## config.mk

```make
export PLATFORM = ihp-sg13g2
export DESIGN_NAME = cfg_write_arbiter_flat
export DESIGN_NICKNAME = d
export VERILOG_FILES = /design/src/rtl/cfg_write_arbiter_if.sv /design/src/rtl/cfg_write_arbiter.sv /design/src/flat_wrapper.sv
export SDC_FILE = /design/constraint.sdc
export NUM_CORES = 1
export LEC_CHECK = 0
export ABC_AREA = 1
export BUFFER_PORTS_ARGS = -buffer_cell sg13g2_buf_4
export CORE_ASPECT_RATIO = 1.4
export CORE_UTILIZATION = 34
export CTS_BUF_LIST = sg13g2_buf_4 sg13g2_buf_8
export DETAILED_ROUTE_END_ITERATION = 12
export GPL_TIMING_DRIVEN = 0
export MAX_ROUTING_LAYER = Metal4
export PLACE_DENSITY_LB_ADDON = 0.05
export RECOVER_POWER = 50
export SYNTH_ARGS = -nofsm -noshare
export SYNTH_HDL_FRONTEND = slang
export SYNTH_SLANG_ARGS = --single-unit
```

## constraint.sdc

```tcl
create_clock -name clk -period 1.6 [get_ports clk]
set_clock_uncertainty 0.2 [all_clocks]
set_input_delay 0.08 -clock clk [delete_from_list [all_inputs] [get_ports clk]]
set_output_delay 0.08 -clock clk [all_outputs]
set_load 0.03 [all_outputs]
```

## src/rtl/cfg_write_arbiter_if.sv

```systemverilog
// Write-request bundle for cfg_write_arbiter: two requesters, each with valid/addr/data
// and a one-cycle ready acknowledge returned by the arbiter.
interface cfg_write_arbiter_if #(
  parameter int ADDR_W = 7,
  parameter int DATA_W = 8
);
  // Handshake: a requester raises valid with stable addr/data and holds it until it samples
  // ready high on a rising edge; ready is a single-cycle pulse and the write commits two edges later.
  logic              req0_valid;
  logic [ADDR_W-1:0] req0_addr;
  logic [DATA_W-1:0] req0_data;
  logic              req0_ready;
  logic              req1_valid;
  logic [ADDR_W-1:0] req1_addr;
  logic [DATA_W-1:0] req1_data;
  logic              req1_ready;

  modport master (
    output req0_valid, req0_addr, req0_data,
    output req1_valid, req1_addr, req1_data,
    input  req0_ready, req1_ready
  );

  modport slave (
    input  req0_valid, req0_addr, req0_data,
    input  req1_valid, req1_addr, req1_data,
    output req0_ready, req1_ready
  );
endinterface

```

## src/rtl/cfg_write_arbiter.sv

```systemverilog
// Two-requester write arbiter owning the PWM/output configuration register bank.
// Optional build macro CFG_ARB_FIXED_PRIORITY_EN: requester 0 always wins ties (default round-robin).
module cfg_write_arbiter #(
  parameter int ADDR_W = 7,
  parameter int DATA_W = 8
) (
  input  logic                 clk,
  input  logic                 rst,
  cfg_write_arbiter_if.slave   req,
  output logic [DATA_W-1:0]    en_reg_out_7_0,
  output logic [DATA_W-1:0]    en_reg_out_15_8,
  output logic [DATA_W-1:0]    en_reg_pwm_7_0,
  output logic [DATA_W-1:0]    en_reg_pwm_15_8,
  output logic [DATA_W-1:0]    pwm_duty_cycle,
  output logic                 cfg_update,
  output logic                 wr_err,
  output logic                 busy,
  output logic [1:0]           state_dbg
);

  typedef enum logic [1:0] {
    ST_IDLE  = 2'd0,
    ST_ACK   = 2'd1,
    ST_WRITE = 2'd2
  } state_t;

  state_t            state_q;
  logic [ADDR_W-1:0] addr_q;
  logic [DATA_W-1:0] data_q;
  logic [DATA_W-1:0] out_7_0_q, out_15_8_q, pwm_7_0_q, pwm_15_8_q, duty_q;
  logic              ready0_q, ready1_q, cfg_update_q, wr_err_q, busy_q;

  logic any_valid;
  logic grant1_d;
  logic addr_mapped;

  assign any_valid   = req.req0_valid | req.req1_valid;
  assign addr_mapped = (addr_q <= ADDR_W'(4));

`ifdef CFG_ARB_FIXED_PRIORITY_EN
  assign grant1_d = req.req1_valid & ~req.req0_valid;
`else
  logic last_grant_q;
  // last_grant_q = 1 means requester 1 won most recently, so requester 0 takes the next tie.
  assign grant1_d = req.req1_valid & (~req.req0_valid | ~last_grant_q);

  always_ff @(posedge clk or posedge rst) begin
    if (rst) begin
      last_grant_q <= 1'b1;
    end else if (state_q == ST_IDLE && any_valid) begin
      last_grant_q <= grant1_d;
    end
  end
`endif

  always_ff @(posedge clk or posedge rst) begin
    if (rst) begin
      state_q      <= ST_IDLE;
      addr_q       <= '0;
      data_q       <= '0;
      out_7_0_q    <= '0;
      out_15_8_q   <= '0;
      pwm_7_0_q    <= '0;
      pwm_15_8_q   <= '0;
      duty_q       <= '0;
      ready0_q     <= 1'b0;
      ready1_q     <= 1'b0;
      cfg_update_q <= 1'b0;
      wr_err_q     <= 1'b0;
      busy_q       <= 1'b0;
    end else begin
      case (state_q)
        ST_IDLE: begin
          cfg_update_q <= 1'b0;
          wr_err_q     <= 1'b0;
          if (any_valid) begin
            addr_q   <= grant1_d ? req.req1_addr : req.req0_addr;
            data_q   <= grant1_d ? req.req1_data : req.req0_data;
            ready0_q <= ~grant1_d;
            ready1_q <= grant1_d;
            busy_q   <= 1'b1;
            state_q  <= ST_ACK;
          end
        end
        ST_ACK: begin
          ready0_q <= 1'b0;
          ready1_q <= 1'b0;
          state_q  <= ST_WRITE;
        end
        ST_WRITE: begin
          // The held copy commits even if the winner dropped valid during ACK.
          case (addr_q)
            ADDR_W'(0): out_7_0_q  <= data_q;
            ADDR_W'(1): out_15_8_q <= data_q;
            ADDR_W'(2): pwm_7_0_q  <= data_q;
            ADDR_W'(3): pwm_15_8_q <= data_q;
            ADDR_W'(4): duty_q     <= data_q;
            default: ;
          endcase
          cfg_update_q <= addr_mapped;
          wr_err_q     <= ~addr_mapped;
          busy_q       <= 1'b0;
          state_q      <= ST_IDLE;
        end
        default: begin
          ready0_q <= 1'b0;
          ready1_q <= 1'b0;
          busy_q   <= 1'b0;
          state_q  <= ST_IDLE;
        end
      endcase
    end
  end

  assign req.req0_ready  = ready0_q;
  assign req.req1_ready  = ready1_q;
  assign en_reg_out_7_0  = out_7_0_q;
  assign en_reg_out_15_8 = out_15_8_q;
  assign en_reg_pwm_7_0  = pwm_7_0_q;
  assign en_reg_pwm_15_8 = pwm_15_8_q;
  assign pwm_duty_cycle  = duty_q;
  assign cfg_update      = cfg_update_q;
  assign wr_err          = wr_err_q;
  assign busy            = busy_q;
  assign state_dbg       = state_q;

endmodule

```

## src/flat_wrapper.sv

```systemverilog
// flat-port wrapper written by rule: the top's interface ports become plain ports
module cfg_write_arbiter_flat 
#(
  parameter int ADDR_W = 7,
  parameter int DATA_W = 8
)
  (clk, rst, en_reg_out_7_0, en_reg_out_15_8, en_reg_pwm_7_0, en_reg_pwm_15_8, pwm_duty_cycle, cfg_update, wr_err, busy, state_dbg, req_req0_valid, req_req0_addr, req_req0_data, req_req1_valid, req_req1_addr, req_req1_data, req_req0_ready, req_req1_ready);
  cfg_write_arbiter_if #(.ADDR_W(ADDR_W), .DATA_W(DATA_W)) req_i ();
  input  logic clk;
  input  logic rst;
  output logic [DATA_W-1:0] en_reg_out_7_0;
  output logic [DATA_W-1:0] en_reg_out_15_8;
  output logic [DATA_W-1:0] en_reg_pwm_7_0;
  output logic [DATA_W-1:0] en_reg_pwm_15_8;
  output logic [DATA_W-1:0] pwm_duty_cycle;
  output logic cfg_update;
  output logic wr_err;
  output logic busy;
  output logic [1:0] state_dbg;
  input wire logic [$bits(req_i.req0_valid)-1:0] req_req0_valid;
  input wire logic [$bits(req_i.req0_addr)-1:0] req_req0_addr;
  input wire logic [$bits(req_i.req0_data)-1:0] req_req0_data;
  input wire logic [$bits(req_i.req1_valid)-1:0] req_req1_valid;
  input wire logic [$bits(req_i.req1_addr)-1:0] req_req1_addr;
  input wire logic [$bits(req_i.req1_data)-1:0] req_req1_data;
  output wire logic [$bits(req_i.req0_ready)-1:0] req_req0_ready;
  output wire logic [$bits(req_i.req1_ready)-1:0] req_req1_ready;
  assign req_i.req0_valid = req_req0_valid;
  assign req_i.req0_addr = req_req0_addr;
  assign req_i.req0_data = req_req0_data;
  assign req_i.req1_valid = req_req1_valid;
  assign req_i.req1_addr = req_req1_addr;
  assign req_i.req1_data = req_req1_data;
  assign req_req0_ready = req_i.req0_ready;
  assign req_req1_ready = req_i.req1_ready;
  cfg_write_arbiter #(.ADDR_W(ADDR_W), .DATA_W(DATA_W)) u_core (.clk(clk), .rst(rst), .req(req_i), .en_reg_out_7_0(en_reg_out_7_0), .en_reg_out_15_8(en_reg_out_15_8), .en_reg_pwm_7_0(en_reg_pwm_7_0), .en_reg_pwm_15_8(en_reg_pwm_15_8), .pwm_duty_cycle(pwm_duty_cycle), .cfg_update(cfg_update), .wr_err(wr_err), .busy(busy), .state_dbg(state_dbg));
endmodule
```

### Word-level counts from Yosys, hierarchy flattened

Cells that the tools add are included.
W data, S select, Z words.

| operators by class | value |
|---|---|
| $add $sub $neg | 0 |
| multiply operators | 0 |
| div/mod/pow operators | 0 |
| $lt $le $gt $ge | 1 |
| equal/unequal tests | 7 |
| shift operators | 0 |
| mux-type cells | 12 |
| bitwise logic cells | 9 |
| reduce and logical (&&, ||, !) cells | 12 |

Operator list:

| kind | number |
|---|---|
| $reduce_and A2 Y1 | 8 |
| $eq A7 B2 Y1 const B | 2 |
| $pmux W1 S2 | 5 |
| $mux W8 | 1 |
| $eq A7 B1 Y1 const B | 1 |
| $eq A7 B3 Y1 const B | 1 |
| $le A7 B3 Y1 const B | 1 |
| $logic_not A7 Y1 | 1 |
| $mux W7 | 1 |
| $not A1 Y1 | 6 |
| $pmux W2 S2 | 1 |
| $mux W1 | 3 |
| $eq A2 B1 Y1 const B | 1 |
| $eq A2 B2 Y1 const B | 1 |
| $logic_not A2 Y1 | 1 |
| $mux W2 | 1 |
| $ne A2 B1 Y1 const B | 1 |
| $or A1 B1 Y1 | 2 |
| $reduce_bool A2 Y1 | 1 |
| $and A1 B1 Y1 | 1 |
| $logic_and A1 B1 Y1 | 1 |

| word-level totals | value |
|---|---|
| flip-flop bits (word level) | 63 |
| latch bits | 0 |
| RAM bits | 0 |
| bits in read-only memories | 0 |
| output and inout port bits | 47 |
| memories kept | 0 |

### Longest topological paths before layout

Gate-level depths: netlist (run 1).

| logic depth | value |
|---|---|
| word-level depth | 6 |
| gate-level depth with buffers | 7 |
| gate-level depth less buffers | 6 |

### Worst setup path before layout (run 1)

No wires, ideal clock.

| timing path | value |
|---|---|
| kind | reg2reg |
| start point | register u_core.state_q[1], in the netlist u_core.state_dbg[1] |
| end point | register u_core.out_15_8_q[0], in the netlist u_core.en_reg_out_15_8[0] |
| setup time | 0.120 ns |
| arrival | 0.857 ns |
| required time | 1.280 ns |
| path slack | 0.424 ns |
| cell stages (with the launch flop) | 7 |
| path buffers | 1 |
| period minus slack after synthesis | 1.176 ns |
| path through | dfrbpq_1 > nand2_2 > nor2_2 > nand3_1 > buf_4 > nand2_2 > nand2_1 |

| between the ends | value |
|---|---|
| longest elaborated chain between the ends | 2 |

Ends and longest elaborated chain:

| item | line | RTL |
|---|---|---|
| start, declared | cfg_write_arbiter.sv:27 | `state_t state_q;` |
| start signal, assigned | cfg_write_arbiter.sv:58 | `state_q <= ST_IDLE;` |
| start signal, assigned | cfg_write_arbiter.sv:82 | `state_q <= ST_ACK;` |
| start signal, assigned | cfg_write_arbiter.sv:88 | `state_q <= ST_WRITE;` |
| $eq A2 B2 Y1 | cfg_write_arbiter.sv:72 | `case (state_q)` |
| $reduce_and A2 Y1 (no line) | -- |  |
| end signal, assigned | cfg_write_arbiter.sv:94 | `ADDR_W'(1): out_15_8_q <= data_q;` |
| end, declared | cfg_write_arbiter.sv:30 | `logic [DATA_W-1:0] out_7_0_q, out_15_8_q, pwm_7_0_q, pwm_15_8_q, duty_q;` |

No other way between the ends.
A chain may end at the register's enable or synchronous reset.

### Final worst setup path (run 1)

| timing path | value |
|---|---|
| start point | register u_core.state_q[0], in the netlist u_core.state_dbg[0] |
| end point | register u_core.addr_q[1] |

| between the ends | value |
|---|---|
| longest elaborated chain between the ends | 2 |

Ends and longest elaborated chain:

| item | line | RTL |
|---|---|---|
| $logic_not A2 Y1 | cfg_write_arbiter.sv:72 |  |
| $reduce_and A2 Y1 (no line) | -- |  |
| end signal, assigned | cfg_write_arbiter.sv:77 | `addr_q <= grant1_d ? req.req1_addr : req.req0_addr;` |
| end, declared | cfg_write_arbiter.sv:28 | `logic [ADDR_W-1:0] addr_q;` |

No other way between the ends.

==> results by group, run 1 <==
Timing
  – Hold Fails Final Rpt: 0
  – Tcrit/Tclk final: 90.84%
  – Max_slew headroom: between 90 and 100%
  – Max-fanout violation count: 1
  – Slew @ Worst Pin: approximately 0.24 ns
  – Post-route minimum period: ~1.5 ns
  – Max Fclk: between 600 and 700 MHz
  – Unrepaired setup endpoints after global routing: false
  – Final setup fails: 0
  – Count of final max-slew check failures: 0

Detailed routing
  – Vias/cell: 5.318
  – DR pass1 iterations: 4
  – Remaining DRCs: 0
  – Starting DRT DRC Count: 115
  – Via count: around 2400
  – Routed wire length: 11940 um
  – Routed len/inst: 26.18 um
  – Final ANT Viol Nets: 0

Synth
  – Number of library cell types mapped by synthesis: 17
  – Seq/Total Area, Yosys: 60.30%
  – Cell with the most instances after synthesis: nand2_1
  – Area leader, netlist: dfrbpq_1
  – Post-Synthesis Cells: around 300
  – YS warnings: 1
  – Cell Area, Synth: 5118 um2
  – Synthesis-stage register bit count: 63
  – Top cells by count, synth: 112 x nand2_1, 63 x dfrbpq_1, 53 x nand3_1, 18 x inv_1, 12 x o21ai_1
  – Area contributors post-synth: dfrbpq_1 60%, nand2_1 16%, nand3_1 9.4%
  – Synthesized Nets: 338
  – Mean post-synth cell area: roughly 17 um2
  – Main synth FF type: dfrbpq_1
  – Synth top area share: between 60% and 70%

Critical path
  – Worst r2r path cells: 9
  – Max FO, Critical Path: 8
  – FF-to-FF End: u_core.addr_q[1]
  – Critical Path Source Type: register
  – Critical path endpoint: u_core.addr_q[1]
  – CP Data Arrival Time: 1.36 ns
  – CP endpoint kind: register
  – FF-to-FF Start: u_core.state_dbg[0]
  – R2R setup slack: ~0.15 ns
  – Crit path from: u_core.state_dbg[0]
  – Path type of the worst setup path: register to register
  – CP required: roughly 1.5 ns

Final layout
  – Final core utilization: between 40% and 50%
  – Layout area overhead: 37.29%
  – Layout cell share with drive strength beyond 1: about a fifth
  – Fin area: 7027 um2
  – Register area: between 3000 and 4000 um2
  – Layout Nets: around 490
  – Fillers: roughly 930
  – Multi-input gate area: ~1700 um2
  – Number of diodes: 0

Floorplan
  – Row cnt: 38
  – Die W: 138.7 um
  – Initial core utilization: roughly a third
  – IO Count: just over 80
  – # Taps: 0
  – Die Span Y: approximately 180 um
  – Die ar.: between 20000 and 25000 um2
  – Core ar.: 14820 um2

Clocking
  – Clock latency on the worst-skew pair: between 0.2 and 0.25 ns
  – Clk root buf: buf_8
  – CTS tree: done
  – Longest Clk Path Bufs: 2
  – Sink Count: 63
  – Worst-path clk slew: around 0.030 ns
  – TritonCTS Buffers: 17
  – CTS HTree Levels: 4

Pwr
  – Combinational Power Share: 27.2%
  – PD cells: between 900 and 1000 nW/um2
  – Net Switching: a little under 2 mW
  – P_leak: 525.4 nW
  – Switch share: just under 30%
  – VDD IR max: around 6600 uV
  – Pint: between 4 and 5 mW
  – Seq pwr share: between 50 and 60%
  – Clk pwr share: about a fifth

GRT
  – Pin count of the biggest net entering global routing: 17
  – GRT Util Overall: 9.744%
  – Initial antenna violation count: 0
  – Number of global-route vias before repair: approximately 2700
  – Gr ovfl total: 0
  – First-pass GRT wire length: 18820 um

Outcome
  – Failing checks: max-fanout violations
  – Status: finished, violations left

Placed design
  – RD Place Congestion: ~0.63
  – Dpl hpwl: a little over 9000 um
  – Area after DPL: about 6400 um2
  – Port bufs: 80

Run
  – Max Cap Viol: 0

Min path
  – Hold Path Class: primary input to register
-- placed cells by master (no fill, tap or decap) --
cell type,instances
buf_8,21
inv_4,1
nor2_2,8
and2_1,1
nand2b_1,4
buf_1,69
buf_2,6
nand2_2,10
nor2_1,3
nand3_1,53
dlygate4sd2_1,1
o21ai_1,12
buf_4,37
dlygate4sd3_1,31
inv_1,19
a21oi_1,3
dfrbpq_1,63
nor2b_2,2
nand2_1,112
-- worst min path at each step --
stage	startpoint	end	slack, ns	depth (start not counted)
after floorplan	req_req1_addr[0]	u_core.addr_q[0]	-0.003	2
after global placement	req_req1_addr[3]	u_core.addr_q[3]	0.07	3
after detailed placement	req_req1_addr[4]	u_core.addr_q[4]	0.07	3
after CTS	req_req0_valid	u_core.data_q[1]	0.006	5
after global routing	req_req0_valid	u_core.data_q[0]	0.02	5
final	req_req0_valid	u_core.data_q[1]	0.02	5
-- sequential cells by signal, summed over array words and instances, names as in the netlist, 2 cells and up --
signal and flops:
u_core.data_q 8, u_core.en_reg_out_15_8 8, u_core.en_reg_out_7_0 8, u_core.en_reg_pwm_15_8 8, u_core.en_reg_pwm_7_0 8, u_core.pwm_duty_cycle 8, u_core.addr_q 7, u_core.state_dbg 2
-- critical path, stage by stage, from the launching register on --
cell	delay, ns
dfrbpq_1	0.22
nor2_2	0.12
o21ai_1	0.07
buf_4	0.09
buf_1	0.15
nor2_2	0.11
buf_8	0.09
buf_1	0.16
nand2_1	0.08
nand3_1	0.05
-- per-stage QoR --
stage	power [mW]	std cells	hold slack (ns)	TNS [ns]	setup slack (ns)
4_1_cts	6.864	455	0.005675	0	0.006952
3_3_place_gp	5.529	384	0.06593	-31.02	-0.5162
5_1_grt	6.830	456	0.02148	0	0.01943
2_1_floorplan	4.562	304	-0.002966	0	0.007913
3_5_place_dp	5.591	406	0.06806	0	0.01991
6_report	6.460	456	0.01549	0	0.1466
-- per-layer routing --
layer,track usage (%),routed length [um],up-vias
Metal4,0.1655,96,0
Metal5,-,0,-
Metal3,10.25,4809,21
Metal2,18.66,7033,1077
Metal1,-,-,1327
-- cell families (layout without fill, tap and decap cells) --
logic type | after synthesis | after routing | share of synthesized area (%)
simple gates | 193 | 193 | 30.91
flops | 63 | 63 | 60.30
buf+inv | 33 | 185 | 6.133
compound gates | 15 | 15 | 2.659
-- layout make-up --
cell class                      instances  area share, %
Multi-Input combinational cell        208          24.45
Timing Repair Buffer                  134          21.38
Inverter                               19          1.549
Clock inverter                          1        0.07746
Buffer                                 14          2.918
Clock buffer                           17          5.706
Sequential cell                        63          43.92
-- what timing repair did --
item                       CTS  global route
setup endpoints to repair    0             8
resized for setup            0             1
setup buffers                0             1
hold buffers                31             0
hold endpoints to repair    15             0
-- power by group through the flow --
stage          combinational, mW  sequential, mW  clock, mW
2_1_floorplan              0.719            3.84          0
3_3_place_gp                1.97            3.56          0
3_5_place_dp                2.04            3.55          0
4_1_cts                     2.09            3.54       1.23
5_1_grt                     1.95            3.58       1.30
6_report                    1.76            3.50       1.20
No activity file was read; power rests on OpenSTA's default activity.
==> run 2, diff against run 1 <==
- ABC_AREA: 1 -> 0
- CTS_CLUSTER_DIAMETER: not set -> 150
==> run 2 against run 1 <==
  * The run still ends with max-fanout violations unresolved
  * Register-to-register slack is essentially flat
  * Core utilization grew 1.7 points
  * Highest routed layer unchanged
  * Hold slack gained 0.024 ns
  * Cell area shrank 0.62%
  * First-iteration DRC count grew 8.7%
  * Flip-flop and latch count is the same
  * Setup slack lost 0.075 ns
  * Synthesized cell count shrank 27%
  * Largest cell class unchanged
  * Via count shrank 8.4%
  * Critical path depth shrank 1
  * Clock power is essentially flat
  * Sequential share of layout area grew 0.27 points
==> results by group, run 2 <==
Timing
  – Count of final max-slew check failures: 0 (unchanged)
  – Final setup fails: 0 (unchanged)
  – Setup TNS: 0 ns (unchanged)
  – Post-route minimum period: 1.528 ns (was 1.453 ns)
  – Max Fclk: 654.3 MHz (was 688.1 MHz)
  – Hold Fails Final Rpt: 0 (unchanged)
  – Max-fanout violation count: 1 (unchanged)
  – Unrepaired setup endpoints after global routing: false (unchanged)
  – Slew @ Worst Pin: 0.3392 ns (was 0.2374 ns)
  – Tcrit/Tclk final: 95.52% (was 90.84%)
  – Max_slew headroom: 86.47% (was 90.53%)

Detailed routing
  – Routed wire length: 11140 um (was 11940 um)
  – Vias/cell: 5.876 (was 5.318)
  – Metal3 routed WL: 4897 um (was 4809 um)
  – Top Layer Used: Metal4 (unchanged)
  – DR pass1 iterations: 4 (unchanged)
  – Metal4 wire len: 294 um (was 96 um)
  – Remaining DRCs: 0 (unchanged)
  – Starting DRT DRC Count: 125 (was 115)
  – Final ANT Viol Nets: 0 (unchanged)
  – Routed len/inst: 29.47 um (was 26.18 um)
  – Metal2 wire length: 5947 um (was 7033 um)
  – Via count: 2221 (was 2425)

Min path
  – Hold Path End: u_core.data_q[2] (was u_core.data_q[1])
  – Hold Path Class: primary input to register (unchanged)
  – Hold path start: req_req0_valid (unchanged)
  – Hold Path Stages: 4 (was 5)

Final layout
  – Fin area: 6984 um2 (was 7027 um2)
  – Layout cell share with drive strength beyond 1: 17.46% (was 18.64%)
  – Leading cell type in the layout, fill and taps excluded: buf_1 (was nand2_1)
  – Fillers: 812 (was 931)
  – Most frequent cells in the layout: 80 x buf_1, 63 x dfrbpq_1, 41 x mux2_1 (was 112 x nand2_1, 69 x buf_1, 63 x dfrbpq_1)
  – Number of diodes: 0 (unchanged)
  – Layout Nets: 413 (was 491)
  – Layout area overhead: 40.58% (was 37.29%)

Run
  – Max Cap Viol: 0 (unchanged)

Synth
  – Cell with the most instances after synthesis: dfrbpq_1 (was nand2_1)
  – Mean post-synth cell area: 22.48 um2 (was 16.84 um2)
  – Seq/Total Area, Yosys: 62.13% (was 60.30%)
  – Mux cell area share after synthesis: 14.97% (was 0%)
  – Cell Area, Synth: 4968 um2 (was 5118 um2)
  – Synthesis-stage register bit count: 63 (unchanged)
  – Number of library cell types mapped by synthesis: 22 (was 17)
  – Simple-gate share of the synthesized area: 15.19% (was 30.91%)
  – Post-Synthesis Cells: 221 (was 304)
  – YS warnings: 1 (unchanged)
  – Area leader, netlist: dfrbpq_1 (unchanged)
  – Synth top area share: 62.13% (was 60.30%)
  – Area contributors post-synth: dfrbpq_1 62%, mux2_1 15%, nand4_1 6.6% (was dfrbpq_1 60%, nand2_1 16%, nand3_1 9.4%)
  – Largest family of logic cells by synthesized area: simple AND/OR/NAND/NOR gates (unchanged)
  – Synthesized Nets: 255 (was 338)
  – Complex-gate fraction of the synthesized area: 4.492% (was 2.659%)
  – XOR/XNOR share of the synthesized area: 0% (unchanged)
  – Main synth FF type: dfrbpq_1 (unchanged)
  – Top cells by count, synth: 63 x dfrbpq_1, 41 x mux2_1, 30 x nand4_1, 19 x o21ai_1, 17 x nand3_1 (was 112 x nand2_1, 63 x dfrbpq_1, 53 x nand3_1, 18 x inv_1, 12 x o21ai_1)

Clocking
  – CTS tree: done (unchanged)
  – Clock latency on the worst-skew pair: 0.22 ns (about the same)
  – Longest Clk Path Bufs: 2 (unchanged)
  – Worst-path clk slew: 0.03 ns (about the same)
  – TritonCTS Buffers: 17 (unchanged)
  – Clk root buf: buf_8 (unchanged)
  – CTS HTree Levels: 4 (unchanged)
  – Sink Count: 63 (unchanged)

Critical path
  – CP required: 1.51 ns (about the same)
  – Worst r2r path cells: 6 (was 9)
  – CP Data Arrival Time: 1.43 ns (was 1.36 ns)
  – CP endpoint kind: register (unchanged)
  – FF-to-FF Start: u_core.state_dbg[0] (unchanged)
  – FF-to-FF End: u_core.data_q[5] (was u_core.addr_q[1])
  – Crit path from: req_req1_valid (was u_core.state_dbg[0])
  – Critical Path Source Type: primary input (was register)
  – Max FO, Critical Path: 8 (unchanged)
  – R2R setup slack: 0.14 ns (was 0.15 ns)
  – Path type of the worst setup path: primary input to register (was register to register)

Floorplan
  – Die W: 137.2 um (was 138.7 um)
  – Row cnt: 37 (was 38)
  – Die Span Y: 178.0 um (was 180.2 um)
  – Initial core utilization: 34.91% (was 34.53%)
  – Die ar.: 24420 um2 (was 24990 um2)
  – # Taps: 0 (unchanged)
  – IO Count: 81 (unchanged)
  – Core ar.: 14230 um2 (was 14820 um2)

Placed design
  – Dpl hpwl: 8473 um (was 9095 um)
  – RD Place Congestion: 0.6673 (was 0.6342)
  – Area after DPL: 6267 um2 (was 6439 um2)
  – Port bufs: 79 (was 80)

Pwr
  – P_leak: 504.5 nW (was 525.4 nW)
  – VDD IR max: 7882 uV (was 6649 uV)
  – PD cells: 805.2 nW/um2 (was 919.2 nW/um2)

GRT
  – GRT Util Overall: 9.221% (was 9.744%)
  – Number of global-route vias before repair: 2475 (was 2693)
  – Pin count of the biggest net entering global routing: 17 (unchanged)
  – First-pass GRT wire length: 17180 um (was 18820 um)
  – Initial antenna violation count: 0 (unchanged)
  – Gr ovfl total: 0 (unchanged)

Outcome
  – Failing checks: max-fanout violations (unchanged)
  – Status: finished, violations left (unchanged)
==> run 2: power breakdown <==
| group | internal, mW | total (mW) | switching (mW) |
|---|---|---|---|
| Clock | 0.772 | 1.20 | 0.425 |
| Combinational | 0.569 | 1.36 | 0.790 |
| Sequential | 2.81 | 3.07 | 0.255 |
| Total | 4.15 | 5.62 | 1.47 |
==> run 2: cells by family after synthesis <==
group | count (synthesis)
AOI/OAI and AO/OA | 24
muxes | 41
and+or+nand+nor | 71
buffers and inverters | 22
DFF | 63
==> run 2: worst max-delay path: stages <==
cell and delay [ns]:
dlygate4sd3_1 0.35, buf_4 0.09, buf_1 0.08, buf_1 0.17, nand2_2 0.13, nand4_1 0.08
nand3_1 0.07, dlygate4sd3_1 0.39
==> run 2: how the worst max path moves through the flow <==
stage / depth (start not counted) / slack (ns) / end
after global routing: 8 / 0.008 / u_core.data_q[5]
after global placement: 2 / -0.50 / u_core.req.req1_ready
after CTS: 4 / 0.006 / u_core.en_reg_pwm_15_8[6]
final: 8 / 0.07 / u_core.data_q[5]
after detailed placement: 4 / -0.10 / u_core.en_reg_out_15_8[6]
after floorplan: 1 / 0.008 / u_core.addr_q[0]
==> run 2: final cells by class <==
type | count | area, um2 | share of cell area (%)
Inverter | 5 | 27.22 | 0.3897
Multi-Input combinational cell | 136 | 1725 | 24.71
Clock inverter | 1 | 5.443 | 0.07794
Timing Repair Buffer | 139 | 1606 | 22.99
Clock buffer | 17 | 401.0 | 5.742
Sequential cell | 63 | 3086 | 44.19
Buffer | 17 | 132.5 | 1.897
==> run 2: through the flow <==
stage	hold slack [ns]	power (mW)	instances	util (%)	setup WS (ns)
3_3_place_gp	0.07918	4.517	300	42.96	-0.4974
4_1_cts	0.02880	5.852	377	51.07	0.006022
2_1_floorplan	0.008517	3.892	221	-	0.007913
3_5_place_dp	0.08127	4.571	321	44.03	-0.1038
5_1_grt	0.05381	5.904	378	49.07	0.008213
6_report	0.03953	5.623	378	49.07	0.07173
==> run 2: routing by layer <==
metal	vias to the layer above	GRT usage, %
Metal1	1190	-
Metal2	990	16.73
Metal3	41	10.22
Metal4	0	0.3509
Metal5	-	-
==> run 2: what timing repair did <==
| action | CTS | global route |
|---|---|---|
| setup endpoints to repair | 32 | 10 |
| setup buffers | 6 | 1 |
| gates resized for setup | 0 | 1 |
| hold buffers | 32 | 0 |
| hold endpoints to repair | 16 | 0 |
| pin swaps | 4 | 1 |
==> run 3, diff against run 2 <==
- clock period: 1.6 -> 1.45 ns (I/O delays scaled with it)
==> run 3 against run 2 <==
  * The flow still finishes with violations (max-fanout violations)
  * Setup slack lost 0.0075 ns
  * First-iteration DRC count shrank 6.4%
  * Sequential share of layout area shrank 0.092 points
  * Critical endpoint is now u_core.data_q[6]
  * Routed wire length is essentially flat
==> results by group, run 3 (synthesis gave the netlist of run 2 again) <==
Outcome
  – Status: finished, violations left (unchanged)
  – Failing checks: max-fanout violations (unchanged)

Critical path
  – R2R setup slack: 0.06 ns (was 0.14 ns)
  – CP endpoint kind: register (unchanged)
  – CP Data Arrival Time: 1.29 ns (was 1.43 ns)
  – Worst r2r path cells: 6 (unchanged)
  – CP required: 1.35 ns (was 1.51 ns)
  – Max FO, Critical Path: 8 (unchanged)
  – Critical Path Source Type: register (was primary input)
  – FF-to-FF End: u_core.data_q[6] (was u_core.data_q[5])
  – Path type of the worst setup path: register to register (was primary input to register)
  – FF-to-FF Start: u_core.state_dbg[0] (unchanged)

Clocking
  – Clock latency on the worst-skew pair: 0.22 ns (about the same)
  – Clk root buf: buf_8 (unchanged)
  – CTS HTree Levels: 4 (unchanged)
  – Worst-path clk slew: 0.03 ns (about the same)
  – Sink Count: 63 (unchanged)
  – Longest Clk Path Bufs: 2 (unchanged)
  – CTS tree: done (unchanged)
  – TritonCTS Buffers: 17 (unchanged)

Timing
  – Tcrit/Tclk final: 95.57%
  – Max Fclk: ~720 MHz
  – Hold slack: 0.04113 ns (was 0.03953 ns)
  – Max_slew headroom: 85.93% (was 86.47%)
  – Slew @ Worst Pin: 0.3529 ns (was 0.3392 ns)
  – Worst Slack Setup Final: 0.06422 ns (was 0.07173 ns)
  – Final setup fails: 0 (unchanged)
  – Post-route minimum period: ~1.4 ns
  – Unrepaired setup endpoints after global routing: false (unchanged)
  – Hold Fails Final Rpt: 0 (unchanged)
  – Count of final max-slew check failures: 0 (unchanged)
  – Max-fanout violation count: 1 (unchanged)

Detailed routing
  – Remaining DRCs: 0 (unchanged)
  – Starting DRT DRC Count: 117 (was 125)
  – Routed wire length: 11130 um (was 11140 um)
  – Final ANT Viol Nets: 0 (unchanged)
  – Via count: 2262 (was 2221)
  – Routed len/inst: 29.45 um (was 29.47 um)
  – Vias/cell: 5.984 (was 5.876)
  – DR pass1 iterations: 4 (unchanged)

Placed design
  – Port bufs: 79 (unchanged)
  – Dpl cells: 322 (was 321)
  – Dpl hpwl: 8476 um (was 8473 um)
  – RD Place Congestion: 0.6716 (was 0.6673)
  – Area after DPL: 6276 um2 (was 6267 um2)
  – DP Worst Slack: -0.2779 ns (was -0.1038 ns)

Floorplan
  – Row cnt: 37 (unchanged)
  – IO Count: 81 (unchanged)
  – Core ar.: 14230 um2 (unchanged)
  – # Taps: 0 (unchanged)
  – Die W: 137.2 um (unchanged)
  – Die ar.: 24420 um2 (unchanged)
  – Initial core utilization: 34.91% (unchanged)
  – Die Span Y: 178.0 um (unchanged)

Min path
  – Hold Path End: u_core.data_q[4] (was u_core.data_q[2])
  – Hold Path Class: primary input to register (unchanged)
  – Hold Path Stages: 4 (unchanged)
  – Hold path start: req_req0_valid (unchanged)

Final layout
  – Leading cell type in the layout, fill and taps excluded: buf_1 (unchanged)
  – Fin area: 6998 um2 (was 6984 um2)
  – Layout Nets: 413 (unchanged)
  – Layout area overhead: 40.87% (was 40.58%)
  – Number of diodes: 0 (unchanged)
  – Most frequent cells in the layout: 80 x buf_1, 63 x dfrbpq_1, 41 x mux2_1 (unchanged)
  – Layout cell share with drive strength beyond 1: 17.20% (was 17.46%)
  – Fin cells: 378 (unchanged)

GRT
  – Initial antenna violation count: 0 (unchanged)
  – First-pass GRT wire length: 17590 um (was 17180 um)
  – Number of global-route vias before repair: 2522 (was 2475)
  – GRT Util Overall: 9.389% (was 9.221%)
  – Gr ovfl total: 0 (unchanged)
  – Pin count of the biggest net entering global routing: 17 (unchanged)

Pwr
  – PD cells: 885.4 nW/um2 (was 805.2 nW/um2)
  – P_leak: 506.6 nW (was 504.5 nW)
  – VDD IR max: 4596 uV (was 7882 uV)

Run
  – Max Cap Viol: 0 (unchanged)
[run 3: critical path, cell delays in order, from the launching register on]
cell           delay (ns)
dfrbpq_1             0.17
buf_2                0.12
nor2_2               0.10
buf_1                0.12
nand4_1              0.11
dlygate4sd3_1        0.40
nand3_1              0.04
[run 3: worst max-delay path by stage]
| stage | start | to | slack (ns) | depth (start not counted) |
|---|---|---|---|---|
| 6_report | u_core.state_dbg[0] | u_core.data_q[6] | 0.06 | 6 |
| 5_1_grt | u_core.state_dbg[0] | u_core.data_q[6] | 0.008 | 6 |
| 4_1_cts | u_core.state_dbg[0] | u_core.pwm_duty_cycle[5] | 0.02 | 5 |
| 3_5_place_dp | u_core.state_dbg[0] | u_core.en_reg_out_7_0[5] | -0.28 | 4 |
| 3_3_place_gp | u_core.state_dbg[0] | u_core.en_reg_out_7_0[5] | -0.29 | 4 |
| 2_1_floorplan | u_core.state_dbg[0] | u_core.en_reg_out_15_8[0] | 0.01 | 4 |
[run 3: metrics by stage]
step / TNS (ns) / util [%] / power (mW)
final: 0 / 49.17 / 6.196
after global routing: 0 / 49.17 / 6.521
after floorplan: 0 / - / 4.291
after global placement: -6.936 / 42.98 / 4.981
after CTS: 0 / 51.52 / 6.444
after detailed placement: -6.940 / 44.10 / 5.042
[run 3: timing repair]
item / CTS / global route
gates cloned: 0 / 0
setup buffers: 5 / 0
endpoints found under the setup margin: 32 / 16
hold endpoints to repair: 16 / 0
hold buffers: 34 / 0
gates resized for setup: 0 / 4
pin swaps: 4 / 0
[run 3: final cells by class]
type | instances | area, um2
Clock inverter | 1 | 5.443
Buffer | 16 | 127.0
Multi-Input combinational cell | 136 | 1727
Timing Repair Buffer | 140 | 1624
Sequential cell | 63 | 3086
Inverter | 5 | 27.22
Fill cell | 803 | 7234
Clock buffer | 17 | 401.0
[run 3: metal layers]
| metal | GRT usage [%] | vias to the layer above | wire [um] |
|---|---|---|---|
| Metal5 | - | - | 0 |
| Metal4 | 0.05848 | 0 | 280 |
| Metal3 | 10.81 | 49 | 5135 |
| Metal2 | 16.76 | 1021 | 5717 |
| Metal1 | - | 1192 | - |
[run 3: power by group]
part | switching (mW) | internal [mW]
combinational | 0.880 | 0.616
sequential | 0.281 | 3.10
clock | 0.465 | 0.852
